The PDK used here is IHP SG13G2 with a modified .lib file: the timing, capacitance and power values were changed, while the .lef, .gds and wire RC files are unchanged. All results below are for the modified .lib, and differ from what the original PDK gives.

File: config.mk
export PLATFORM = ihp-sg13g2
export DESIGN_NAME = nmi_event_ctrl
export DESIGN_NICKNAME = d
export VERILOG_FILES = /design/src/rtl/nmi_event_ctrl.sv
export SDC_FILE = /design/constraint.sdc
export NUM_CORES = 1
export LEC_CHECK = 0
export BUFFER_PORTS_ARGS = -buffer_cell sg13g2_buf_1
export CAP_MARGIN = 15
export CORE_ASPECT_RATIO = 0.8
export CORE_MARGIN = 35
export CORE_UTILIZATION = 49
export CTS_CLUSTER_DIAMETER = 80
export DETAILED_ROUTE_END_ITERATION = 10
export GPL_TIMING_DRIVEN = 0
export LIB_FILES = /design/modified/sg13g2_stdcell_typ_1p20V_25C.lib
export PLACE_DENSITY_LB_ADDON = 0.1
export SLEW_MARGIN = 10
export SYNTH_ARGS = -nofsm -noshare
export SYNTH_HDL_FRONTEND = slang
export SYNTH_SLANG_ARGS = --single-unit
File: constraint.sdc
create_clock -name clk -period 1.2 [get_ports clk]
set_input_delay 0.06 -clock clk [delete_from_list [all_inputs] [get_ports clk]]
set_output_delay 0.06 -clock clk [all_outputs]
set_load 0.01 [all_outputs]
File: src/rtl/nmi_event_ctrl.sv
// NMI event controller: latches user event edges, raises NMI, pages in the config ROM
// while the handler runs, and tracks acknowledge timeouts.
module nmi_event_ctrl #(
   parameter int          NUM_EVENTS     = 5,
   parameter logic [7:0]  REG_ADDR       = 8'h08,
   parameter logic [15:0] NMI_VECTOR     = 16'h0066,
   parameter logic [15:0] EXIT_ADDR      = 16'h006A,
   parameter int          ASSERT_TIMEOUT = 4096
) (
   input  logic                  clk,
   input  logic                  rst_n,
   input  logic [7:0]            zxuno_addr,
   input  logic                  zxuno_regrd,
   input  logic                  zxuno_regwr,
   input  logic [7:0]            din,
   input  logic [NUM_EVENTS-1:0] userevents,
   input  logic [15:0]           a,
   input  logic                  m1_n,
   input  logic                  mreq_n,
   input  logic                  rd_n,
   output logic [7:0]            dout,
   output logic                  oe_n,
   output logic                  nmiout_n,
   output logic                  page_configrom_active
);

   localparam int CW = $clog2(ASSERT_TIMEOUT) + 1;

   typedef enum logic [1:0] {ST_IDLE, ST_ASSERT, ST_HANDLER, ST_EXITING} state_t;

   state_t                state, state_d;
   logic [NUM_EVENTS-1:0] evt_q, pending, pending_d, active, active_d, rise, w1c;
   logic                  nmi_d, page_d, timeout_flag, tflag_d;
   logic [CW-1:0]         counter, cnt_d;
   logic                  reg_wr, ack, exit_fetch;

   assign rise       = userevents & ~evt_q;
   assign reg_wr     = zxuno_regwr && (zxuno_addr == REG_ADDR);
   assign w1c        = reg_wr ? din[NUM_EVENTS-1:0] : '0;
   assign ack        = !mreq_n && !m1_n && (a == NMI_VECTOR);
   assign exit_fetch = !mreq_n && !m1_n && !rd_n && (a == EXIT_ADDR);
   assign oe_n       = !((zxuno_addr == REG_ADDR) && zxuno_regrd);

   always_comb begin
      dout                 = '0;
      dout[NUM_EVENTS-1:0] = active;
      dout[7]              = timeout_flag;
   end

   always_comb begin
      state_d   = state;
      // New edges always land in pending, so set beats a same-cycle clear
      pending_d = (pending & ~w1c) | rise;
      active_d  = active;
      nmi_d     = nmiout_n;
      page_d    = page_configrom_active;
      tflag_d   = timeout_flag & ~(reg_wr & din[7]);
      cnt_d     = counter;
      case (state)
         ST_IDLE: begin
            if (pending != '0) begin
               active_d  = pending;
               pending_d = rise;
               nmi_d     = 1'b0;
               page_d    = 1'b1;
               cnt_d     = '0;
               state_d   = ST_ASSERT;
            end
         end
         ST_ASSERT: begin
            if (ack) begin
               nmi_d   = 1'b1;
               state_d = ST_HANDLER;
            end else if (counter == CW'(ASSERT_TIMEOUT - 1)) begin
               // Unacknowledged NMI: drop the active events and flag it
               nmi_d    = 1'b1;
               page_d   = 1'b0;
               active_d = '0;
               tflag_d  = 1'b1;
               state_d  = ST_IDLE;
            end else begin
               cnt_d = counter + 1'b1;
            end
         end
         ST_HANDLER: begin
            if (exit_fetch) state_d = ST_EXITING;
         end
         ST_EXITING: begin
            if (m1_n) begin
               page_d   = 1'b0;
               active_d = '0;
               state_d  = ST_IDLE;
            end
         end
         default: state_d = ST_IDLE;
      endcase
   end

   always_ff @(posedge clk) begin
      if (!rst_n) begin
         state                 <= ST_IDLE;
         nmiout_n              <= 1'b1;
         page_configrom_active <= 1'b0;
         pending               <= '0;
         active                <= '0;
         timeout_flag          <= 1'b0;
         counter               <= '0;
         evt_q                 <= userevents;
      end else begin
         state                 <= state_d;
         nmiout_n              <= nmi_d;
         page_configrom_active <= page_d;
         pending               <= pending_d;
         active                <= active_d;
         timeout_flag          <= tflag_d;
         counter               <= cnt_d;
         evt_q                 <= userevents;
      end
   end

endmodule

File: ihp-sg13g2_excerpts/config.mk
# Some lines of ihp-sg13g2/config.mk
# A value set with ?= is a default, which the design's own settings replace.
export DONT_USE_CELLS += \
sg13g2_lgcp_1 \
sg13g2_sighold \
sg13g2_slgcp_1 \
sg13g2_dfrbp_2
export IO_PLACER_V ?= Metal2
export IO_PLACER_H ?= Metal3
export CORE_MARGIN ?= 17.5
export PLACE_DENSITY ?= 0.65
export MIN_ROUTING_LAYER    ?= Metal2
export MAX_ROUTING_LAYER    ?= Metal5
File: ihp-sg13g2_excerpts/tech.lef
# Some lines of ihp-sg13g2/lef/sg13g2_tech.lef
LAYER Metal1
  TYPE ROUTING ;
  DIRECTION HORIZONTAL ;
  PITCH 0.42 ;
  WIDTH 0.16 ;
END Metal1
LAYER Metal2
  TYPE ROUTING ;
  DIRECTION VERTICAL ;
  PITCH 0.48 ;
  WIDTH 0.20 ;
END Metal2
LAYER Metal3
  TYPE ROUTING ;
  DIRECTION HORIZONTAL ;
  PITCH 0.42 ;
  WIDTH 0.20 ;
END Metal3
LAYER Metal4
  TYPE ROUTING ;
  DIRECTION VERTICAL ;
  PITCH 0.48 ;
  WIDTH 0.20 ;
END Metal4
LAYER Metal5
  TYPE ROUTING ;
  DIRECTION HORIZONTAL ;
  PITCH 0.42 ;
  WIDTH 0.20 ;
END Metal5
# Some lines of ihp-sg13g2/lef/sg13g2_stdcell.lef
SITE CoreSite
  CLASS CORE ;
  SIZE 0.48 BY 3.78 ;
END CoreSite
File: ihp-sg13g2_excerpts/setRC.tcl
# Some lines of ihp-sg13g2/setRC.tcl
# Resistance in kohm and capacitance in pF, per um of wire. Final timing uses extracted values instead.
set_layer_rc -layer Metal2 -resistance 2.53519E-03 -capacitance 1.69121E-04
set_layer_rc -layer Metal3 -resistance 1.54329E-03 -capacitance 1.82832E-04
set_layer_rc -layer Metal4 -resistance 6.31424E-04 -capacitance 1.66454E-04
set_layer_rc -layer Metal5 -resistance 6.84051E-04 -capacitance 8.57431E-05
set_wire_rc -signal -resistance 2.07259E-03 -capacitance 1.73072E-04
set_wire_rc -clock -resistance 2.48603E-03 -capacitance 1.44812E-04
File: ihp-sg13g2_excerpts/modified/cells.lib
/* modified .lib (not the original values) */
/* Excerpt of the modified library that the flow read. It holds, for a selection of cell families,
   the type with the most instances after synthesis of run 1. Some cells of the worst setup path
   after synthesis of run 1 are included. Delay tables are given for some arcs of that path, cut to
   the rows and columns near its slews and loads. Of an arc's conditions, only those that set its
   delay on the path are kept. Further tables are examples, with their first few index points only.
   Everything else is left out. */
/* /design/modified/sg13g2_stdcell_typ_1p20V_25C.lib (modified) */
library (sg13g2_stdcell_typ_1p20V_25C) {
  delay_model : table_lookup;
  capacitive_load_unit (1,pf);
  leakage_power_unit : "1pW";
  time_unit : "1ns";
  voltage_unit : "1V";
  nom_voltage : 1.2;
  power_lut_template (POWER_7x7ds1) {
    variable_1 : input_transition_time;
    variable_2 : total_output_net_capacitance;
  }
  lu_table_template (TIMING_DELAY_7x7ds1) {
    variable_1 : input_net_transition;
    variable_2 : total_output_net_capacitance;
  }
  power_lut_template (passive_POWER_7x1ds1) {
    variable_1 : input_transition_time;
  }
  cell (sg13g2_a221oi_1) {
    area : 14.5152;
    cell_leakage_power : 184.692;
    pin (Y) {
      direction : "output";
      function : "!((A1*A2)+(B1*B2)+C1)";
      timing () {
        related_pin : "B2";
        timing_sense : negative_unate;
        timing_type : combinational;
        when : "(A1 * !A2 * B1 * !C1)";
        cell_rise (TIMING_DELAY_7x7ds1) {
          index_1 ("0.0186, 0.0966, 0.174");
          index_2 ("0.001, 0.0234");
          values ( \
            "0.122363, 0.349866", \
            "0.155344, 0.384853", \
            "0.179537, 0.415349" \
          );
        }
      }
      internal_power () {
        related_pin : "C1";
        rise_power (POWER_7x7ds1) {
          index_1 ("0.0186, 0.0966, 0.174");
          index_2 ("0.001, 0.0234, 0.039");
          values ( \
            "0.00424936, 0.00460564, 0.00460683", \
            "0.00408598, 0.00433315, 0.00437258", \
            "0.00423946, 0.00433879, 0.00430473" \
          );
        }
      }
    }
    pin (A1) {
      direction : "input";
      capacitance : 0.00296655;
      rise_capacitance : 0.00294125;
      fall_capacitance : 0.00299185;
    }
    pin (A2) {
      direction : "input";
      capacitance : 0.00300247;
      rise_capacitance : 0.00305076;
      fall_capacitance : 0.00295419;
    }
    pin (B1) {
      direction : "input";
      capacitance : 0.00292453;
      rise_capacitance : 0.00291621;
      fall_capacitance : 0.00293285;
    }
    pin (B2) {
      direction : "input";
      capacitance : 0.00302059;
      rise_capacitance : 0.00308525;
      fall_capacitance : 0.00295594;
    }
    pin (C1) {
      direction : "input";
      capacitance : 0.0028559;
      rise_capacitance : 0.00293337;
      fall_capacitance : 0.00277843;
    }
  }
  cell (sg13g2_and2_1) {
    area : 9.072;
    cell_leakage_power : 107.336;
    pin (X) {
      direction : "output";
      function : "(A*B)";
    }
    pin (A) {
      direction : "input";
      capacitance : 0.00172894;
      rise_capacitance : 0.00173017;
      fall_capacitance : 0.0017277;
    }
    pin (B) {
      direction : "input";
      capacitance : 0.00172456;
      rise_capacitance : 0.00176086;
      fall_capacitance : 0.00168826;
    }
  }
  cell (sg13g2_and4_1) {
    area : 14.5152;
    pin (X) {
      direction : "output";
      function : "(A*B*C*D)";
      timing () {
        related_pin : "C";
        timing_sense : positive_unate;
        timing_type : combinational;
        cell_rise (TIMING_DELAY_7x7ds1) {
          index_1 ("0.0186, 0.0966");
          index_2 ("0.001, 0.0234");
          values ( \
            "0.173667, 0.280182", \
            "0.209901, 0.316786" \
          );
        }
      }
    }
    pin (A) {
      direction : "input";
      capacitance : 0.00161144;
      rise_capacitance : 0.00160235;
      fall_capacitance : 0.00162054;
    }
    pin (B) {
      direction : "input";
      capacitance : 0.00169714;
      rise_capacitance : 0.00172058;
      fall_capacitance : 0.00167369;
    }
    pin (C) {
      direction : "input";
      capacitance : 0.00169401;
      rise_capacitance : 0.00172378;
      fall_capacitance : 0.00166424;
    }
    pin (D) {
      direction : "input";
      capacitance : 0.00169942;
      rise_capacitance : 0.00173561;
      fall_capacitance : 0.00166323;
    }
  }
  cell (sg13g2_buf_1) {
    area : 7.2576;
    cell_leakage_power : 129.071;
    pin (X) {
      direction : "output";
      function : "A";
      timing () {
        related_pin : "A";
        timing_sense : positive_unate;
        timing_type : combinational;
        cell_fall (TIMING_DELAY_7x7ds1) {
          index_1 ("0.0186, 0.0966");
          index_2 ("0.0234, 0.039");
          values ( \
            "0.0733659, 0.0970863", \
            "0.0966525, 0.120418" \
          );
        }
      }
    }
    pin (A) {
      direction : "input";
      capacitance : 0.00149384;
      rise_capacitance : 0.0015132;
      fall_capacitance : 0.00147447;
    }
  }
  cell (sg13g2_dfrbpq_1) {
    area : 48.9888;
    cell_leakage_power : 561.568;
    pin (Q) {
      direction : "output";
      function : "IQ";
      timing () {
        related_pin : "CLK";
        timing_sense : non_unate;
        timing_type : rising_edge;
        cell_rise (TIMING_DELAY_7x7ds1) {
          index_1 ("0.0186, 0.0966, 0.174");
          index_2 ("0.001, 0.0234");
          values ( \
            "0.148496, 0.210478", \
            "0.184189, 0.246717", \
            "0.208574, 0.270987" \
          );
        }
      }
    }
    pin (CLK) {
      direction : "input";
      capacitance : 0.00229883;
      rise_capacitance : 0.00246456;
      fall_capacitance : 0.00210549;
      internal_power () {
        rise_power (passive_POWER_7x1ds1) {
          index_1 ("0.0186, 0.0966");
          values ( \
            "0.0106049, 0.0102341" \
          );
        }
      }
    }
    pin (D) {
      direction : "input";
      capacitance : 0.00117828;
      rise_capacitance : 0.00116991;
      fall_capacitance : 0.00118667;
    }
    pin (RESET_B) {
      direction : "input";
      capacitance : 0.00422193;
      rise_capacitance : 0.00423017;
      fall_capacitance : 0.00421506;
    }
    ff (IQ,IQN) {
      clear : "RESET_B'";
      clocked_on : "CLK";
      next_state : "D";
    }
  }
  cell (sg13g2_inv_1) {
    area : 5.4432;
    cell_leakage_power : 89.4645;
    pin (Y) {
      direction : "output";
      function : "!(A)";
      timing () {
        related_pin : "A";
        timing_sense : negative_unate;
        timing_type : combinational;
        cell_rise (TIMING_DELAY_7x7ds1) {
          index_1 ("0.0186, 0.0966");
          index_2 ("0.001, 0.0234, 0.039");
          values ( \
            "0.0185082, 0.0764072, 0.115323", \
            "0.0358501, 0.114641, 0.155108" \
          );
        }
      }
    }
    pin (A) {
      direction : "input";
      capacitance : 0.00246601;
      rise_capacitance : 0.00251051;
      fall_capacitance : 0.00242151;
    }
  }
  cell (sg13g2_nand2_1) {
    area : 7.2576;
    cell_leakage_power : 92.62;
    pin (Y) {
      direction : "output";
      function : "!(A*B)";
      internal_power () {
        related_pin : "B";
        rise_power (POWER_7x7ds1) {
          index_1 ("0.0186, 0.0966");
          index_2 ("0.001, 0.0234, 0.039");
          values ( \
            "0.00187979, 0.00202197, 0.00199818", \
            "0.00173278, 0.00189078, 0.00189579" \
          );
        }
      }
    }
    pin (A) {
      direction : "input";
      capacitance : 0.00199129;
      rise_capacitance : 0.00202007;
      fall_capacitance : 0.00196251;
    }
    pin (B) {
      direction : "input";
      capacitance : 0.0020549;
      rise_capacitance : 0.00213626;
      fall_capacitance : 0.00197354;
    }
  }
  cell (sg13g2_nand3b_1) {
    area : 12.7008;
    pin (Y) {
      direction : "output";
      function : "!(!A_N*B*C)";
      timing () {
        related_pin : "A_N";
        timing_sense : positive_unate;
        timing_type : combinational;
        cell_rise (TIMING_DELAY_7x7ds1) {
          index_1 ("0.0966, 0.174, 0.3294");
          index_2 ("0.001, 0.0234");
          values ( \
            "0.0830462, 0.144358", \
            "0.103008, 0.164735", \
            "0.131418, 0.19462" \
          );
        }
      }
    }
    pin (A_N) {
      direction : "input";
      capacitance : 0.00153357;
      rise_capacitance : 0.00155424;
      fall_capacitance : 0.00151289;
    }
    pin (B) {
      direction : "input";
      capacitance : 0.00205143;
      rise_capacitance : 0.00212437;
      fall_capacitance : 0.00197849;
    }
    pin (C) {
      direction : "input";
      capacitance : 0.00206299;
      rise_capacitance : 0.00214669;
      fall_capacitance : 0.00197929;
    }
  }
  cell (sg13g2_nor2_1) {
    area : 7.2576;
    cell_leakage_power : 86.2404;
    pin (Y) {
      direction : "output";
      function : "!(A+B)";
      timing () {
        related_pin : "A";
        timing_sense : negative_unate;
        timing_type : combinational;
        cell_rise (TIMING_DELAY_7x7ds1) {
          index_1 ("0.0186, 0.0966");
          index_2 ("0.001, 0.0234");
          values ( \
            "0.0469816, 0.193667", \
            "0.0734839, 0.228525" \
          );
        }
      }
    }
    pin (A) {
      direction : "input";
      capacitance : 0.0031319;
      rise_capacitance : 0.00310255;
      fall_capacitance : 0.00316126;
    }
    pin (B) {
      direction : "input";
      capacitance : 0.00300663;
      rise_capacitance : 0.00308255;
      fall_capacitance : 0.0029307;
    }
  }
  cell (sg13g2_o21ai_1) {
    area : 9.072;
    cell_leakage_power : 121.574;
    pin (Y) {
      direction : "output";
      function : "!((A1+A2)*B1)";
      timing () {
        related_pin : "A1";
        timing_sense : negative_unate;
        timing_type : combinational;
        cell_rise (TIMING_DELAY_7x7ds1) {
          index_1 ("0.0186, 0.0966");
          index_2 ("0.001, 0.0234");
          values ( \
            "0.0621626, 0.207973", \
            "0.0886739, 0.23811" \
          );
        }
      }
    }
    pin (A1) {
      direction : "input";
      capacitance : 0.00330412;
      rise_capacitance : 0.0033949;
      fall_capacitance : 0.00321334;
    }
    pin (A2) {
      direction : "input";
      capacitance : 0.00327379;
      rise_capacitance : 0.00345699;
      fall_capacitance : 0.00309059;
    }
    pin (B1) {
      direction : "input";
      capacitance : 0.00314544;
      rise_capacitance : 0.00323363;
      fall_capacitance : 0.00305725;
    }
  }
  cell (sg13g2_or4_1) {
    area : 14.5152;
    cell_leakage_power : 157.618;
    pin (X) {
      direction : "output";
      function : "(A+B+C+D)";
      timing () {
        related_pin : "A";
        timing_sense : positive_unate;
        timing_type : combinational;
        cell_rise (TIMING_DELAY_7x7ds1) {
          index_1 ("0.0186, 0.0966, 0.174");
          index_2 ("0.001, 0.0234, 0.039");
          values ( \
            "0.0668745, 0.135819, 0.179562", \
            "0.109524, 0.178317, 0.222075", \
            "0.138995, 0.209011, 0.252609" \
          );
        }
      }
    }
    pin (A) {
      direction : "input";
      capacitance : 0.00191501;
      rise_capacitance : 0.00192475;
      fall_capacitance : 0.00190526;
    }
    pin (B) {
      direction : "input";
      capacitance : 0.00184789;
      rise_capacitance : 0.00187387;
      fall_capacitance : 0.00182192;
    }
    pin (C) {
      direction : "input";
      capacitance : 0.00182365;
      rise_capacitance : 0.00186137;
      fall_capacitance : 0.00178593;
    }
    pin (D) {
      direction : "input";
      capacitance : 0.00176289;
      rise_capacitance : 0.00184006;
      fall_capacitance : 0.00168573;
    }
  }
  cell (sg13g2_tiehi) {
    area : 7.2576;
    cell_leakage_power : 47.6142;
    pin (L_HI) {
      direction : "output";
      function : "1";
    }
  }
}
The following results are with the modified .lib, not the original.
; Cells and area after synthesis of run 1, for the excerpt's cell types
[synth_cells_by_type]
columns = lib_cell, count, total_area_um2
row1 = nand2_1, 36, 261.3
row2 = dfrbpq_1, 33, 1616.6
row3 = buf_1, 19, 137.9
row4 = nor2_1, 17, 123.4
row5 = nand3b_1, 13, 165.1
row6 = o21ai_1, 12, 108.9
row7 = a221oi_1, 11, 159.7
row8 = inv_1, 11, 59.9
row9 = or4_1, 5, 72.6
row10 = and2_1, 5, 45.4
row11 = and4_1, 4, 58.1
row12 = tiehi, 1, 7.3
row13 = other types (14), 74, 745.7
row14 = all cells, 241, 3561.6

; Cell delays on the worst setup path before layout of run 1
; OpenSTA, ideal clock, no wires.
[synth_path_start]
path_kind = register -> register
launch_clock_arrival_ns = 0.0000
[synth_path_arcs]
columns = lib_cell, arc, edges, input_transition_ns, output_load_pF, cell_delay_ns
row1 = dfrbpq_1, CLK -> Q, rise -> rise, 0.0000, 0.0110, 0.1676
row2 = and4_1, C -> X, rise -> rise, 0.0528, 0.0082, 0.2239
row3 = and3_1, C -> X, rise -> rise, 0.0755, 0.0015, 0.1611
row4 = buf_1, A -> X, rise -> rise, 0.0347, 0.0115, 0.0594
row5 = a21oi_1, A1 -> Y, rise -> fall, 0.0386, 0.0042, 0.0697
row6 = buf_1, A -> X, fall -> fall, 0.0572, 0.0296, 0.0943
row7 = a221oi_1, B2 -> Y, fall -> rise, 0.0669, 0.0016, 0.1484
row8 = nand3b_1, A_N -> Y, rise -> rise, 0.1046, 0.0012, 0.0856
[synth_path_end]
t_arrival_ns = 1.0100
t_required_ns = 1.0862
setup_slack_ns = 0.0763

The following results are with the modified .lib, not the original.
==> flow_summary.ini, run 1 <==
[run_status]
status = finished, violations left
violations = setup timing

[global_routing]
gr-total-overflow = 0
grt_pass1_wl_um = 13300
grt_max_degree = 9
antenna_found_initial = 0
track_usage_pct = 4.92
grt_pass1_vias = 2086

[critical_path]
end_kind = flop
critPathSlowestCell = and4_1
critPathTopFamily = simple AND/OR/NAND/NOR gates
cp_common_cell = buf_2
reg2regPathDepth = 9
criticalPathCategory = flop to flop
required_ns = 1.22
cp-start-kind = flop
worstPathCellList = and4_1 -> and3_1 -> buf_2 -> a21oi_2 -> buf_2 -> buf_8 -> buf_1 -> a221oi_1 -> nand3b_1
cp.depth = 9
startpoint = counter[4]
max_stage_delay_ns = 0.22
worstPathArrival_ns = 1.23
path_buf_inv = 4
cp_max_fo = 7
r2r_start = counter[4]

[final_layout]
utilization_pct = 69.6
multi_input_comb_area_um2 = 1760
n_fill_cell = 344
drive_gt1_share_pct = 8.42
diodes = 0
final_net_count = 419
area_growth_pct = 33.4
ff_latch_area_um2 = 1630

[clock_tree]
clk_pin_slew_worst_paths_ns = 0.03
clockBufferDepth = 2
cts_sinks = 33
cts_made_buffers = 9
cts-root-buf = buf_4
insertion_delay_ns = 0.14
htree_levels = 3
tritoncts = done

[logic_synthesis]
synth_cells = 241
ys_seq_area_share_pct = 45.4
synth_area_um2 = 3560
ys_warn_count = 1
yosys.area.top_type_share_pct = 45.4
yosysTopAreaCell = dfrbpq_1
synth_area_per_cell_um2 = 14.8
synth_most_common_cell = nand2_1
synth_area_leaders = dfrbpq_1, nand2_1, nand3_1, nand3b_1, a221oi_1
synth.distinct_cells = 26
ys.flop_type = dfrbpq_1
ys_seq_elements = 33
synth_common_cells = nand2_1, dfrbpq_1, nand3_1, buf_1, nor2_1

[timing]
hold_violations = 0
fin_skew_ns = 0.00637
setup_tns_ns = -0.00443
drv_slew = 0
rsz0062_at_grt = yes
worst_pin_slew_ns = 0.276
relSlewSlack_pct = 89.0
fin_crit_sh_pct = 100
setup_viol_count_final = 1
layout_min_cycle_time_ns = 1.20
fmax_mhz = 830
fin_ws_ns = -0.00443
drv_fanout = 0

[power]
leakage_nw = 140
ir_drop_mv = 7.19
p_per_area_nw_per_um2 = 596

[min_path]
min_from = din[3]
hold_path.class = input pin to flop
hold_path_depth = 4

[placed_design]
dpl_worst_slack_ns = -0.225
gp_congestion = 0.567
dp_hpwl_um = 6970
io_buffer_count = 50

[flow_run]
maxCapViolCount = 0

[floorplan]
die_x_um = 165
coreArea_um2 = 6830
std_cell_rows = 19
die_h_um = 146
dieArea_um2 = 24200
initial_utilization_pct = 52.2
ios = 55
tap_cells = 0

[drt]
via_per_inst = 5.44
dr_wl_metal4_um = 332
dr_wl_metal3_um = 4610
wire_per_inst_um = 23.7
wl_metal2_um = 4050
dr.pass1.iters = 4
wl_um = 8990
drtIter0Drc = 161
vias = 2068
ant_nets = 0
drc = 0
-- layer usage --
metal	track usage (%)	part of all wire [%]	vias up
Metal3	9.43	51	68
Metal4	0	3.7	0
Metal5	0	0	-
Metal2	10.3	45	884
Metal1	-	-	1116
-- layout by cell type (no fill, tap or decap), drive strengths merged, types with 12 or more instances in the layout --
master,count
buf,113
dfrbpq,33
inv,18
nand2,36
nand3,28
nand3b,13
nor2,17
o21ai,12
tiehi,33
-- where the power goes --
group / switching [mW] / internal (mW)
Combinational: 0.418 / 0.291
Clock: 0.251 / 0.276
Sequential: 0.0286 / 1.57
-- path summary, 6_finish.rpt --
path	endpoint	slack, ns
worst max-delay path	counter[7]	-0.004
worst min register to register	active[0]	0.26
worst max register to register	counter[7]	-0.004
worst min-delay path	pending[3]	0.13
-- worst reg2reg max path, stage delays in order (launching register included) --
cell and delay [ns]:
dfrbpq_2 0.18, and4_1 0.22, and3_1 0.17, buf_2 0.06, a21oi_2 0.06, buf_2 0.06
buf_8 0.05, buf_1 0.05, a221oi_1 0.14, nand3b_1 0.10
-- sequential cells by signal, summed over array words and instances, names as in the netlist --
signal / flops
evt_q: 5
pending: 5
active: 5
state: 2
page_configrom_active: 1
nmiout_n: 1
timeout_flag: 1
counter: 13
-- logic make-up (layout without fill, tap and decap cells) --
logic type | count (synthesis) | count (layout) | share of synthesized area, %
AND/OR/NAND/NOR | 140 | 140 | 37.6
buffers and inverters | 30 | 136 | 5.55
flip-flops | 33 | 33 | 45.4
other | 2 | 35 | 0.408
AO/OA/AOI/OAI | 36 | 36 | 11.0
-- stage by stage --
stage          cell area (um2)  total power, mW  hold slack [ns]  std cells
5_1_grt                   4750             2.96            0.128        380
3_3_place_gp              4160             2.14            0.134        324
6_report                  4750             2.83            0.127        380
3_5_place_dp              4260             2.19            0.133        337
2_1_floorplan             3800             1.97           0.0906        274
4_1_cts                   4610             2.78            0.121        365
-- what timing repair did --
item                                    4_1_cts  5_1_grt
gates resized for setup                      13        9
hold buffers                                  5        0
pin swaps                                     5        9
endpoints found under the hold margin         5        0
setup buffers                                 7       15
endpoints found under the setup margin       20       17
-- layout make-up --
| type | instances | area share [%] |
|---|---|---|
| Multi-Input combinational cell | 176 | 37.0 |
| Sequential cell | 33 | 34.3 |
| Timing Repair Buffer | 90 | 15.5 |
| Tie cell | 35 | 5.35 |
| Buffer | 19 | 3.02 |
| Clock buffer | 9 | 2.75 |
| Inverter | 11 | 1.26 |
| Clock inverter | 7 | 0.802 |
(Power assumes the default switching activity.)
==> inputs of run 2 (changes only) <==
--- a/config.mk
+++ b/config.mk
@@ -7,7 +7,6 @@
 export LEC_CHECK = 0
 export BUFFER_PORTS_ARGS = -buffer_cell sg13g2_buf_1
 export CAP_MARGIN = 15
-export CORE_ASPECT_RATIO = 0.8
 export CORE_MARGIN = 35
 export CORE_UTILIZATION = 49
 export CTS_CLUSTER_DIAMETER = 80
The following results are with the modified .lib, not the original.
==> run 2 against run 1 <==
  * The flow still finishes with violations (setup timing)
  * Combinational power is 4.9% lower
  * Utilization down 0.64 points
  * Design area fell by 2.1%
  * Fmax about the same
  * Critical endpoint is now counter[10]
  * Via count is 5.1% lower
  * Non-clock buffer count shrank 12
  * Power is 1.6% lower
==> flow_summary.ini, run 2 (synthesis results as in run 1) <==
[run_status]
status = finished, violations left
violations = setup timing

[floorplan]
dieArea_um2 = 24100
tap_cells = 0
ios = 55
initial_utilization_pct = 52.8
coreArea_um2 = 6740
die_x_um = 155
die_h_um = 155
std_cell_rows = 21

[min_path]
hold_path.class = input pin to flop

[critical_path]
r2r_start = counter[2]
reg2reg_slack_ns = -0.005
cp.depth = 9
end_kind = flop
worstSetupEndpoint = counter[10]
reg2regPathDepth = 9
startpoint = counter[2]
r2r_end = counter[10]
worstPathCellList = and3_1 -> buf_1 -> buf_8 -> and3_1 -> buf_2 -> a21oi_2 -> buf_1 -> a21o_1 -> a221oi_1
worstPathArrival_ns = 1.20
cp_max_fo = 8
criticalPathCategory = flop to flop
cp-start-kind = flop
path_buf_inv = 4
max_stage_delay_ns = 0.19
critPathSlowestCell = dfrbpq_2
critPathTopFamily = compound AO/OA/AOI/OAI gates
required_ns = 1.19

[drt]
via_per_inst = 5.33
drc = 0
wl_um = 8410
vias = 1962
ant_nets = 0
wire_per_inst_um = 22.9
dr.pass1.iters = 4
drtIter0Drc = 167

[power]
intPower_mw = 2.12
switching_power_uw = 667
ir_drop_mv = 4.15
power_mw = 2.79
clockPowerShare_pct = 18.3
pwr-share-seq_pct = 57.6
p_per_area_nw_per_um2 = 599
leakage_nw = 142
switching_share_pct = 23.9
combinationalPowerShare_pct = 24.1

[placed_design]
gp_congestion = 0.565
io_buffer_count = 50
dpl.cell_count = 337
dp_hpwl_um = 6870

[timing]
fmax_mhz = 830
fin_crit_sh_pct = 100
fin_skew_ns = 0.00507
layout_min_cycle_time_ns = 1.21
setup_viol_count_final = 1
rsz0062_at_grt = yes
relSlewSlack_pct = 90.2
worst_pin_slew_ns = 0.245
drv_slew = 0
hold_violations = 0
fin_ws_ns = -0.00540
drv_fanout = 0

[clock_tree]
clk_pin_slew_worst_paths_ns = 0.02
htree_levels = 3
clockBufferDepth = 2
cts_sinks = 33
cts_made_buffers = 9
cts-root-buf = buf_4
insertion_delay_ns = 0.14
tritoncts = done

[final_layout]
area_growth_pct = 30.6
diodes = 0
top_register = counter
fin_cells = 368
largest_reg_flops = 13
drive_gt1_share_pct = 7.34
final_common_cell = buf_1
final_net_count = 407
final_cell_mix = buf_1, nand2_1, tiehi

[global_routing]
antenna_found_initial = 0
grt_pass1_wl_um = 12800
grt_pass1_vias = 2019
grt_max_degree = 9
track_usage_pct = 4.72
gr-total-overflow = 0

[flow_run]
maxCapViolCount = 0
run 2: worst min-delay path by stage:
stage          slack [ns]            to  cells past startpoint          start
3_5_place_dp         0.14      evt_q[1]                      1  userevents[1]
3_3_place_gp         0.13      evt_q[1]                      1  userevents[1]
5_1_grt              0.13    pending[4]                      4         din[4]
6_report             0.13  timeout_flag                      4         din[7]
4_1_cts              0.12    pending[0]                      4         din[0]
2_1_floorplan        0.09      evt_q[0]                      0  userevents[0]
run 2: worst min-delay path: stages:
cell and delay, ns:
buf_1 0.03, nand2_1 0.03, nand2_1 0.04, a21oi_1 0.06
run 2: cell type report:
class / instances / area, um2
timing repair buffer: 78 / 646
tie: 35 / 254
multi-input combinational: 176 / 1750
sequential: 33 / 1630
clock buffer: 9 / 131
inverter: 11 / 59.9
clock inverter: 7 / 38.1
fill: 333 / 2090
buffer: 19 / 142
run 2: metal layers:
metal	GRT usage, %	up-vias	wire (um)
Metal5	0	-	0
Metal1	-	1090	-
Metal3	8.86	60	4310
Metal4	0	0	246
Metal2	10.1	812	3860
run 2: per-stage QoR:
stage | hold slack, ns | worst slack [ns] | utilization, % | setup TNS [ns] | area (um2)
floorplan | 0.0906 | 0.0763 | - | 0 | 3800
global placement | 0.134 | -0.142 | 61.7 | -1.77 | 4160
detailed placement | 0.135 | -0.184 | 63.1 | -2.60 | 4260
CTS | 0.123 | 0.00107 | 67.9 | 0 | 4580
global route | 0.132 | -0.0815 | 69.0 | -0.631 | 4650
finish | 0.125 | -0.00540 | 69.0 | -0.00540 | 4650
run 2: repair_timing:
item	in CTS	in global routing
hold endpoints to repair	5	0
gates resized for setup	13	4
setup buffers	2	8
setup endpoints to repair	18	18
hold buffers	5	0
pin swaps	4	10
run 2: power groups by stage:
stage | clock network, mW | registers, mW | logic (mW)
CTS | 0.524 | 1.60 | 0.618
detailed placement | 0 | 1.61 | 0.574
global route | 0.567 | 1.61 | 0.740
floorplan | 0 | 1.61 | 0.363
finish | 0.509 | 1.61 | 0.673
global placement | 0 | 1.61 | 0.526
